--- config.mk ---
export PLATFORM = ihp-sg13g2
export DESIGN_NAME = spi_regfile
export DESIGN_NICKNAME = d
export VERILOG_FILES = /design/src/rtl/spi_regfile.sv
export SDC_FILE = /design/constraint.sdc
export NUM_CORES = 1
export LEC_CHECK = 0
export BUFFER_PORTS_ARGS = -buffer_cell sg13g2_buf_1
export CAP_MARGIN = 0
export CORE_MARGIN = 30
export CORE_UTILIZATION = 55
export CTS_BUF_LIST = sg13g2_buf_4 sg13g2_buf_8
export DETAILED_ROUTE_END_ITERATION = 7
export PLACE_DENSITY = 0.82
export REMOVE_ABC_BUFFERS = 1
export SYNTH_ARGS = -nofsm -noshare
export SYNTH_HDL_FRONTEND = slang
export SYNTH_SLANG_ARGS = --single-unit
--- constraint.sdc ---
create_clock -name clk_i -period 2.9 [get_ports clk_i]
set_clock_uncertainty 0.2 [all_clocks]
set_input_delay 0.29 -clock clk_i [delete_from_list [all_inputs] [get_ports clk_i]]
set_output_delay 0.29 -clock clk_i [all_outputs]
set_load 0.05 [all_outputs]
--- src/rtl/spi_regfile.sv ---
// rtl/spi_regfile.sv - SPI byte-stream register bank with auto-incrementing burst read/write
// Optional write lock on the last register: define SPI_REGFILE_WR_LOCK_EN.
module spi_regfile #(
    parameter int         REG_NUM     = 16,
    parameter logic [7:0] STATUS_BYTE = 8'hA5
) (
    input  logic                 clk_i,
    input  logic                 rst_i,
    input  logic                 cs_n_i,
    input  logic                 byte_done_i,
    input  logic [7:0]           byte_data_i,
    output logic [7:0]           tx_data_o,
    output logic                 wr_stb_o,
    output logic [6:0]           wr_addr_o,
    output logic [8*REG_NUM-1:0] reg_o
);

    localparam logic [7:0] LP_NUM  = 8'(REG_NUM);
    localparam logic [6:0] LP_LAST = 7'(REG_NUM - 1);

    typedef enum logic [1:0] {ST_IDLE, ST_CMD, ST_WRITE, ST_READ} state_t;

    state_t     r_state;
    state_t     w_state_nxt;

    logic [7:0] r_regs [REG_NUM];
    logic [6:0] r_ptr;
    logic [7:0] r_tx;
    logic       r_wr_stb;
    logic [6:0] r_wr_addr;

    logic       w_accept;
    logic       w_cmd_rd;
    logic       w_cmd_wr;
    logic       w_wr_byte;
    logic       w_rd_byte;
    logic       w_wr_ok;
    logic       w_lock;

    // Out-of-range addresses read as zero.
    function automatic logic [7:0] f_rd(input logic [6:0] p);
        logic [7:0] v;
        v = 8'h00;
        for (int k = 0; k < REG_NUM; k++) begin
            if (p == 7'(k)) v = r_regs[k];
        end
        return v;
    endfunction

    always_ff @(posedge clk_i) begin
        if (rst_i) r_state <= ST_IDLE;
        else       r_state <= w_state_nxt;
    end

    always_comb begin
        w_state_nxt = r_state;
        if (cs_n_i) begin
            w_state_nxt = ST_IDLE;
        end else begin
            case (r_state)
                ST_IDLE: w_state_nxt = ST_CMD;
                ST_CMD:  if (byte_done_i) w_state_nxt = byte_data_i[7] ? ST_WRITE : ST_READ;
                default: w_state_nxt = r_state;
            endcase
        end
    end

    always_comb begin
        w_accept  = byte_done_i && !cs_n_i;
        w_cmd_rd  = w_accept && (r_state == ST_CMD) && !byte_data_i[7];
        w_cmd_wr  = w_accept && (r_state == ST_CMD) &&  byte_data_i[7];
        w_wr_byte = w_accept && (r_state == ST_WRITE);
        w_rd_byte = w_accept && (r_state == ST_READ);
    end

`ifdef SPI_REGFILE_WR_LOCK_EN
    assign w_lock = r_regs[REG_NUM-1][0];
`else
    assign w_lock = 1'b0;
`endif

    // The lock register itself stays writable so the lock can be released.
    assign w_wr_ok = ({1'b0, r_ptr} < LP_NUM) && (!w_lock || (r_ptr == LP_LAST));

    always_ff @(posedge clk_i) begin
        if (rst_i) begin
            for (int k = 0; k < REG_NUM; k++) r_regs[k] <= 8'h00;
            r_ptr     <= 7'd0;
            r_tx      <= STATUS_BYTE;
            r_wr_stb  <= 1'b0;
            r_wr_addr <= 7'd0;
        end else begin
            r_wr_stb <= 1'b0;
            if (cs_n_i) begin
                r_tx <= STATUS_BYTE;
            end else if (w_cmd_rd) begin
                r_tx  <= f_rd(byte_data_i[6:0]);
                r_ptr <= byte_data_i[6:0] + 7'd1;
            end else if (w_cmd_wr) begin
                r_tx  <= STATUS_BYTE;
                r_ptr <= byte_data_i[6:0];
            end else if (w_wr_byte) begin
                r_ptr <= r_ptr + 7'd1;
                if (w_wr_ok) begin
                    for (int k = 0; k < REG_NUM; k++) begin
                        if (r_ptr == 7'(k)) r_regs[k] <= byte_data_i;
                    end
                    r_wr_stb  <= 1'b1;
                    r_wr_addr <= r_ptr;
                end
            end else if (w_rd_byte) begin
                r_tx  <= f_rd(r_ptr);
                r_ptr <= r_ptr + 7'd1;
            end
        end
    end

    always_comb begin
        for (int k = 0; k < REG_NUM; k++) reg_o[8*k +: 8] = r_regs[k];
    end

    assign tx_data_o = r_tx;
    assign wr_stb_o  = r_wr_stb;
    assign wr_addr_o = r_wr_addr;

endmodule

==> results by group, run 1 <==
Status
  • Status: finished with violations
  • Failing checks: max-fanout violations

Placement
  • Port bufs: around 160
  • Routability cong.: between 0.6 and 0.7
  • Total placed cells including tap cells: 1468
  • Post-detail-place hpwl: ~43 mm

Clock network
  • Post-CTS Resized: 0
  • CTS tree: built
  • CTS hold repair buffers: 0
  • CTS Buffer Depth: 3
  • Worst-path clk slew: 0.03 ns
  • CTS Buf Count: slightly below 50
  • Setup repair bufs after CTS: 0
  • H-tree lvl count: 5
  • Num Clock Sinks: between 150 and 200
  • Clock Tree Root: buf_8
  • Worst skew pair latency: about 0.31 ns

Floorplan
  • # IOs: roughly 160
  • Starting Density: between 50 and 60%
  • Die height: 237 µm
  • Row cnt: 46
  • Well Taps: 0
  • Core ar.: between 30000 and 40000 µm²
  • Die X: 237 µm
  • Die Footprint: 56300 µm²

Logic synthesis
  • Avg Cell Area, Syn: between 15 and 20 µm²
  • Mapped Cells: 1150
  • Register bit total from synthesis: ~150
  • Synth Cell Area: roughly 17000 µm²
  • Synth unique cells: 38
  • Register area share after synthesis: ~43%
  • Yosys warnings: 1
  • Synth Flop Type: dfrbpq_1

Final layout
  • Area growth from synthesis to layout: 18.7%
  • Final Instance Count excl. Fillers: 1524
  • Final core utilization: 66.8%
  • Antenna Cells: 0
  • Share of cells above drive strength 1: between 5 and 6%
  • Layout net count: between 1500 and 2000
  • Filler cell count: between 1500 and 2000

STA
  • Fin. max-slew vios: 0
  • Max-fanout violation count: 1
  • Worst-margin pin slew: 0.566 ns
  • Hold slack: 0.0731 ns
  • Endpoints failing setup: 0
  • Peak Freq: approximately 440 MHz
  • Final Hold Viols: 0
  • Fin crit period: approximately 2.2 ns
  • Unrepaired setup endpoints after global routing: false
  • Rel. slew slack: between 70 and 80%
  • TNS Setup: 0 ns
  • Fin crit share: between 70% and 80%

Detailed routing
  • Metal2 Wirelength: 22.9 mm
  • DR vias: between 10000 and 15000
  • DR WL Metal3: about 24 mm
  • # DRC: 0
  • Detailed router's first-iteration violation count: about 1000
  • WL final: between 50 and 60 mm
  • Metal4 WL: approximately 6 mm
  • Via/cell ratio: 6.63
  • DRT antenna net count: 0
  • First-pass DRT Iterations: 7
  • DR WL/cell: 35.2 µm

Flow run
  • Max-cap violations: 0

Power and ir drop
  • Total design power: 0.00504 W
  • PwrDens: between 200 and 250 nW/µm²
  • VDD IR max: 0.00860 V
  • Static leakage: approximately 730 nW

Worst setup path
  • Critical path data required time: ~2.8 ns
  • Critical path arrival: 2.17 ns
  • CP Capture Type: flop
  • CP Class: flop to flop
  • R2R cell count: 7
  • R2R Setup Slk: between 0.6 and 0.7 ns
  • CP Max Fanout: 8
  • Crit path launch type: flop

GRT
  • Initial antenna violation count: 0
  • Pin count of the biggest net entering global routing: 17
  • Vias in the first global route: slightly below 10000
  • Global route total overflow: 0
  • Total GRT Usage: between 10% and 20%
  • Global-route wire length before repair: 77.0 mm

Min path
  • WHS Path Cells: 1
  • Min-Delay Path Class: flop to flop
==> placed cells by master, fill, tap and decap left out, types with 13 or more instances in the layout <==
master      n
tiehi     153
a21oi_1    81
dfrbpq_1  153
nand4_1    13
and2_1     30
a221oi_1   15
inv_1      22
nand2b_1  102
nor2_1     38
mux2_1     43
nor3_1     24
o21ai_1   121
buf_8      49
nand3_1    44
a22oi_1    50
buf_1     266
nor2b_1    19
nand2_1   215
==> worst max-delay path, cell delays in order (launching register included) <==
cell,delay (ns)
dfrbpq_1,0.22
buf_1,0.18
nand2b_1,0.34
nor4_1,0.50
nand2_1,0.22
nand4_1,0.09
nor3_1,0.06
a221oi_1,0.24
==> state kept, by name (all words and copies together), names as in the netlist <==
signal	flops
r_regs	128
tx_data_o	8
r_ptr	7
wr_addr_o	7
r_state	2
wr_stb_o	1
==> power breakdown <==
group          total, W  internal [W]  switching (W)
Clock           0.00192       0.00124       0.000678
Sequential      0.00287       0.00286     0.00000610
Combinational  0.000256     0.0000797       0.000176
Total           0.00504       0.00418       0.000860
==> metrics by stage <==
stage	setup WS (ns)	area, µm²
after detailed placement	0.740	19300
after global placement	0.828	19300
after CTS	0.807	20500
after global routing	0.609	20500
after floorplan	0.912	17400
final	0.653	20500
==> cells by family after synthesis <==
| group | share of synthesized area (%) |
|---|---|
| compound gates | 15.4 |
| xor+xnor | 0.504 |
| buf+inv | 6.35 |
| flops | 43.4 |
| mux | 6.72 |
| other cells | 0.0420 |
| simple gates | 27.5 |
==> Yosys cell counts (8+ instances only) <==
cell type	count	area, µm²
buf_1	57	414
nor4_1	10	109
nor3_1	24	218
mux4_1	10	381
nand2_1	215	1560
inv_1	15	81.6
nand4_1	13	142
mux2_1	43	780
a221oi_1	15	218
nand3_1	44	399
buf_8	8	189
nor2_2	8	87.1
nor2_1	38	276
nor3_2	9	147
a22oi_1	50	542
a21oi_1	81	735
o21ai_1	121	1100
buf_2	31	281
nor2b_1	19	172
nand2b_1	102	925
dfrbpq_1	153	7500
and2_1	30	272
==> area by class of cell <==
| type | count | area, µm² | area share, % |
|---|---|---|---|
| clock buffer | 49 | 1160 | 5.63 |
| timing repair buffer | 269 | 1960 | 9.54 |
| sequential | 153 | 7500 | 36.5 |
| tie | 153 | 1110 | 5.41 |
| multi-input combinational | 878 | 8680 | 42.3 |
| inverter | 15 | 81.6 | 0.398 |
| clock inverter | 7 | 38.1 | 0.186 |
==> path summary, 6_finish.rpt <==
check                from           end
max              r_ptr[0]  tx_data_o[6]
min          wr_addr_o[5]  wr_addr_o[5]
max reg2reg      r_ptr[0]  tx_data_o[6]
min reg2reg  wr_addr_o[5]  wr_addr_o[5]
==> per-layer routing <==
metal	vias up	GRT usage [%]	share of wire (%)
Metal5	-	0.0686	0.80
Metal4	50	1.46	11
Metal3	805	20.2	45
Metal2	4544	29.4	43
Metal1	4701	-	-
(Power assumes the default switching activity.)
==> run 2: changes to the inputs <==
==> constraint.sdc (replaced) <==
create_clock -name clk_i -period 2.2 [get_ports clk_i]
set_clock_uncertainty 0.2 [all_clocks]
set_input_delay 0.22 -clock clk_i [delete_from_list [all_inputs] [get_ports clk_i]]
set_output_delay 0.22 -clock clk_i [all_outputs]
set_load 0.05 [all_outputs]
==> results by group, run 2 (synthesis results as in run 1) <==
Status
  • Status: finished with violations (unchanged)
  • Failing checks: max-fanout violations (unchanged)

Final layout
  • Layout net count: 1570 (was 1531)
  • Antenna Cells: 0 (unchanged)
  • Filler cell count: 1553 (was 1572)
  • Area growth from synthesis to layout: 20.9% (was 18.7%)
  • Commonest non-fill, non-tap cell in the layout: buf_1 (unchanged)
  • Reg area: 7500 µm² (unchanged)
  • Multi-input gate area: 8680 µm² (unchanged)
  • Largest Register: r_regs (unchanged)
  • Max FFs per register: 128 (unchanged)
  • Share of cells above drive strength 1: 5.89% (was 5.38%)
  • Commonest cells after routing, fill and taps aside: buf_1, nand2_1, dfrbpq_1, tiehi, o21ai_1 (unchanged)

Power and ir drop
  • VDD IR max: 0.00576 V (was 0.00860 V)
  • Static leakage: 710 nW (was 730 nW)
  • PwrDens: 319 nW/µm² (was 246 nW/µm²)

Detailed routing
  • DR top layer: Metal5 (unchanged)
  • WL final: 53.4 mm (was 53.6 mm)
  • Metal2 Wirelength: 23.1 mm (was 22.9 mm)
  • First-pass DRT Iterations: 6 (was 7)
  • DRT antenna net count: 0 (unchanged)
  • # DRC: 0 (unchanged)
  • Via/cell ratio: 6.55 (was 6.63)
  • DR vias: 10200 (was 10100)
  • DR WL/cell: 34.2 µm (was 35.2 µm)
  • Detailed router's first-iteration violation count: 998 (was 1008)
  • Metal4 WL: 5.88 mm (was 6.03 mm)
  • DR WL Metal3: 24.2 mm (was 24.3 mm)

STA
  • Fin worst setup slack: 0.238 ns (was 0.653 ns)
  • Worst-margin pin slew: 0.442 ns (was 0.566 ns)
  • Unrepaired setup endpoints after global routing: false (unchanged)
  • Max-fanout violation count: 1 (unchanged)
  • Fin crit share: 89.2% (was 77.5%)
  • Hold slack: 0.0414 ns (was 0.0731 ns)
  • Final Hold Viols: 0 (unchanged)
  • Fin. max-slew vios: 0 (unchanged)
  • Fin crit period: 1.96 ns (was 2.25 ns)
  • Rel. slew slack: 82.4% (was 77.4%)
  • TNS Setup: 0 ns (unchanged)
  • Endpoints failing setup: 0 (unchanged)
  • Peak Freq: 510 MHz (was 445 MHz)

Clock network
  • CTS tree: built (unchanged)
  • Setup repair bufs after CTS: 0 (unchanged)
  • Worst-path clk slew: 0.03 ns (about the same)
  • Worst skew pair latency: 0.31 ns (about the same)
  • CTS Buffer Depth: 3 (unchanged)
  • CTS Buf Count: 49 (unchanged)
  • Clock Tree Root: buf_8 (unchanged)
  • Num Clock Sinks: 153 (unchanged)
  • H-tree lvl count: 5 (unchanged)

Worst setup path
  • Crit path launch type: flop (unchanged)
  • CP Class: flop to flop (unchanged)
  • Critical path origin: r_ptr[6] (was r_ptr[0])
  • Critical path arrival: 1.92 ns (was 2.17 ns)
  • CP Capture Type: flop (unchanged)
  • CP Max Fanout: 8 (unchanged)
  • Critical path data required time: 2.15 ns (was 2.83 ns)
  • Worst R2R Start: r_ptr[6] (was r_ptr[0])

Placement
  • Post-detail-place hpwl: 43.1 mm (was 42.8 mm)
  • Worst slack, placed: 0.210 ns (was 0.740 ns)
  • Port bufs: 155 (unchanged)
  • Routability cong.: 0.599 (was 0.616)

GRT
  • Total GRT Usage: 12.4% (was 12.5%)
  • Pin count of the biggest net entering global routing: 17 (unchanged)
  • Initial antenna violation count: 0 (unchanged)
  • Global-route wire length before repair: 76.4 mm (was 77.0 mm)
  • Vias in the first global route: 9573 (was 9608)
  • Global route total overflow: 0 (unchanged)

Floorplan
  • Row cnt: 46 (unchanged)
  • Starting Density: 56.3% (unchanged)
  • Well Taps: 0 (unchanged)
  • Die X: 237 µm (unchanged)
  • Die Footprint: 56300 µm² (unchanged)
  • Core ar.: 30700 µm² (unchanged)
  • Die height: 237 µm (unchanged)
  • # IOs: 156 (unchanged)

Min path
  • Min-Delay Path Class: input port to flop (was flop to flop)
  • Hold_sp: byte_done_i (was wr_addr_o[5])

Flow run
  • Max-cap violations: 0 (unchanged)
-- run 2: cell count changes in the layout (fill, tap and decap cells not counted) --
| cell | previous run | this run |
|---|---|---|
| buf_2 | 3 | 10 |
| buf_1 | 266 | 292 |
| buf_8 | 49 | 52 |
| dlygate4sd3_1 | 0 | 3 |
-- run 2: layout make-up --
type / instances / share of cell area (%)
inverters: 15 / 0.391
tie cells: 153 / 5.32
flip-flops and latches: 153 / 35.9
clock inverters: 7 / 0.182
multi-input cells: 878 / 41.5
repair buffers: 308 / 11.2
clock buffers: 49 / 5.53
-- run 2: path summary, 6_finish.rpt --
check,endpoint,slack (ns),cells after the start
worst max register to register,tx_data_o[5],0.24,7
worst max-delay path,tx_data_o[5],0.24,7
worst min-delay path,r_state[0],0.04,3
worst min register to register,wr_addr_o[5],0.07,1
-- run 2: repair_timing --
item                      4_1_cts  5_1_grt
hold buffers                    2        1
resized for setup               0        0
hold endpoints to repair        3        1
-- run 2: through the flow --
stage | area [µm²] | instances | power, W | util, %
after floorplan | 17400 | 1199 | 0.00397 | -
after global placement | 19600 | 1504 | 0.00413 | 64.0
after detailed placement | 19600 | 1504 | 0.00414 | 64.0
after CTS | 20900 | 1562 | 0.00664 | 68.0
after global routing | 20900 | 1563 | 0.00681 | 68.0
final | 20900 | 1563 | 0.00667 | 68.0
-- run 2: power breakdown --
| part | switching, W | internal [W] |
|---|---|---|
| Sequential | 0.00000891 | 0.00377 |
| Combinational | 0.000233 | 0.000115 |
| Clock | 0.000905 | 0.00164 |
-- run 2: worst max-delay path, cell delays in order, from the launching register on --
cell      delay [ns]
dfrbpq_1        0.24
buf_1           0.14
nand2b_1        0.13
buf_1           0.21
nor3_2          0.39
a221oi_1        0.19
and4_1          0.14
nor3_1          0.16
-- run 2: layer usage --
metal / vias up / GRT usage [%]
Metal2: 4604 / 29.2
Metal3: 797 / 20.3
Metal1: 4791 / -
Metal5: - / 0
Metal4: 42 / 1.19
==> run 3: changes to the inputs <==
--- a/config.mk
+++ b/config.mk
@@ -7,10 +7,12 @@
 export LEC_CHECK = 0
 export BUFFER_PORTS_ARGS = -buffer_cell sg13g2_buf_1
 export CAP_MARGIN = 0
+export CORE_ASPECT_RATIO = 1.25
 export CORE_MARGIN = 30
 export CORE_UTILIZATION = 55
 export CTS_BUF_LIST = sg13g2_buf_4 sg13g2_buf_8
 export DETAILED_ROUTE_END_ITERATION = 7
+export HOLD_SLACK_MARGIN = 0.05
 export PLACE_DENSITY = 0.82
 export REMOVE_ABC_BUFFERS = 1
 export SYNTH_ARGS = -nofsm -noshare
==> results by group, run 3 (synthesis results as in run 1) <==
Worst setup path
  • Slowest cell delay on critical path: 0.33 ns (was 0.39 ns)
  • CP top delay family: simple AND/OR/NAND/NOR gates (unchanged)
  • Worst R2R Start: r_ptr[2] (was r_ptr[6])
  • R2R cell count: 8 (was 7)
  • Worst Path Buf+Inv: 3 (was 2)
  • CP Max Fanout: 8 (unchanged)
  • CP Capture Type: flop (unchanged)
  • Crit path launch type: flop (unchanged)
  • R2R Path End: r_regs[0][63] (was tx_data_o[5])
  • CP max-delay cell: nor2b_1 (was nor3_2)
  • Top cell by count, worst path: buf_1 (unchanged)
  • Critical Path, Cell by Cell: buf_1 -> nand3_1 -> buf_1 -> nor2b_2 -> nor2b_1 -> buf_2 -> nand2_1 -> o21ai_1 (was buf_1 -> nand2b_1 -> buf_1 -> nor3_2 -> a221oi_1 -> and4_1 -> nor3_1)
  • Critical path data required time: 2.18 ns (was 2.15 ns)
  • Critical path arrival: 1.99 ns (was 1.92 ns)
  • R2R Setup Slk: 0.20 ns (was 0.24 ns)
  • CP Class: flop to flop (unchanged)

Clock network
  • CTS Buf Count: 49 (unchanged)
  • H-tree lvl count: 5 (unchanged)
  • CTS Buffer Depth: 3 (unchanged)
  • Num Clock Sinks: 153 (unchanged)
  • Worst skew pair latency: 0.32 ns (was 0.31 ns)
  • Post-CTS Resized: 0 (unchanged)
  • Clock Tree Root: buf_8 (unchanged)
  • CTS tree: built (unchanged)
  • Worst-path clk slew: 0.03 ns (about the same)
  • CTS hold repair buffers: 7 (was 2)
  • Setup repair bufs after CTS: 0 (unchanged)

STA
  • Max-fanout violation count: 1 (unchanged)
  • Rel. slew slack: 80.8% (was 82.4%)
  • TNS Setup: 0 ns (unchanged)
  • Worst-margin pin slew: 0.482 ns (was 0.442 ns)
  • Fin. max-slew vios: 0 (unchanged)
  • Fin crit share: 91.1% (was 89.2%)
  • Fin crit period: 2.00 ns (was 1.96 ns)
  • Final Hold Viols: 0 (unchanged)
  • Endpoints failing setup: 0 (unchanged)
  • Hold slack: 0.0659 ns (was 0.0414 ns)
  • Unrepaired setup endpoints after global routing: false (unchanged)
  • Peak Freq: 499 MHz (was 510 MHz)

Power and ir drop
  • VDD IR max: 0.00978 V (was 0.00576 V)
  • Total design power: 0.00668 W (was 0.00667 W)
  • Static leakage: 719 nW (was 710 nW)
  • PwrDens: 320 nW/µm² (was 319 nW/µm²)

Final layout
  • Layout net count: 1564 (was 1570)
  • Non-Filler Cell Area, Final: 20900 µm² (about the same)
  • Share of cells above drive strength 1: 5.84% (was 5.89%)
  • Antenna Cells: 0 (unchanged)
  • Commonest non-fill, non-tap cell in the layout: buf_1 (unchanged)
  • Max FFs per register: 128 (unchanged)
  • Commonest cells after routing, fill and taps aside: buf_1, nand2_1, dfrbpq_1, tiehi, o21ai_1 (unchanged)
  • Largest Register: r_regs (unchanged)
  • Area growth from synthesis to layout: 20.8% (was 20.9%)

Status
  • Failing checks: max-fanout violations (unchanged)
  • Status: finished with violations (unchanged)

Detailed routing
  • Metal2 Wirelength: 24.5 mm (was 23.1 mm)
  • DRT antenna net count: 0 (unchanged)
  • Via/cell ratio: 6.75 (was 6.55)
  • Metal4 WL: 7.55 mm (was 5.88 mm)
  • Detailed router's first-iteration violation count: 1212 (was 998)
  • WL final: 53.8 mm (was 53.4 mm)
  • # DRC: 0 (unchanged)
  • DR WL/cell: 34.6 µm (was 34.2 µm)
  • DR WL Metal3: 21.4 mm (was 24.2 mm)
  • First-pass DRT Iterations: 5 (was 6)
  • DR vias: 10500 (was 10200)

GRT
  • Initial antenna violation count: 0 (unchanged)
  • Total GRT Usage: 12.5% (was 12.4%)
  • Pin count of the biggest net entering global routing: 17 (unchanged)
  • Global route total overflow: 0 (unchanged)
  • Vias in the first global route: 9822 (was 9573)
  • Global-route wire length before repair: 77.9 mm (was 76.4 mm)

Min path
  • WHS Endpoint: wr_addr_o[4] (was r_state[0])
  • Min-Delay Path Class: flop to flop (was input port to flop)
  • WHS Path Cells: 1 (was 3)
  • Hold_sp: wr_addr_o[4] (was byte_done_i)

Floorplan
  • # IOs: 156 (unchanged)
  • Die X: 219 µm (was 237 µm)
  • Well Taps: 0 (unchanged)
  • Row cnt: 52 (was 46)
  • Starting Density: 55.7% (was 56.3%)
  • Core ar.: 31000 µm² (was 30700 µm²)
  • Die Footprint: 56400 µm² (was 56300 µm²)
  • Die height: 258 µm (was 237 µm)

Placement
  • Routability cong.: 0.719 (was 0.599)
  • Post-detail-place hpwl: 43.3 mm (was 43.1 mm)
  • Port bufs: 155 (unchanged)
  • Post-DP Area: 19600 µm² (about the same)

Flow run
  • Max-cap violations: 0 (unchanged)
## run 3: cell types whose count changed in the layout (fill, tap and decap cells not counted), sizes merged
cell / delta
dlygate4sd3: +4
buf: -10
## run 3: layout make-up
cell class,instances,area [µm²]
fillers,1627,10200
multi-input cells,878,8680
flip-flops and latches,153,7500
repair buffers,302,2310
clock buffers,49,1160
tie cells,153,1110
inverters,15,81.6
clock inverters,7,38.1
## run 3: metal layers
layer   share of wire [%]  GRT usage (%)
Metal4                 14           2.68
Metal5               0.77          0.165
Metal3                 40           17.4
Metal2                 45           31.5
## run 3: worst max-delay path by stage
stage / slack, ns / to / cells after the start / startpoint
floorplan: 0.21 / r_regs[0][32] / 6 / r_ptr[2]
global placement: 0.28 / r_regs[0][57] / 8 / r_ptr[2]
detailed placement: 0.28 / r_regs[0][63] / 8 / r_ptr[2]
CTS: 0.27 / r_regs[0][63] / 8 / r_ptr[2]
global route: 0.14 / r_regs[0][62] / 8 / r_ptr[2]
finish: 0.20 / r_regs[0][63] / 8 / r_ptr[2]
## run 3: where the power goes
| group | switching, W | internal, W |
|---|---|---|
| combinational | 0.000235 | 0.000120 |
| clock | 0.000906 | 0.00164 |
| sequential | 0.00000802 | 0.00377 |
| total | 0.00115 | 0.00553 |
## run 3: per-stage QoR
stage,instances,setup slack [ns],util (%)
finish,1557,0.196,67.2
global route,1557,0.138,67.2
CTS,1557,0.267,67.2
detailed placement,1494,0.281,63.0
global placement,1494,0.281,63.0
floorplan,1199,0.212,-
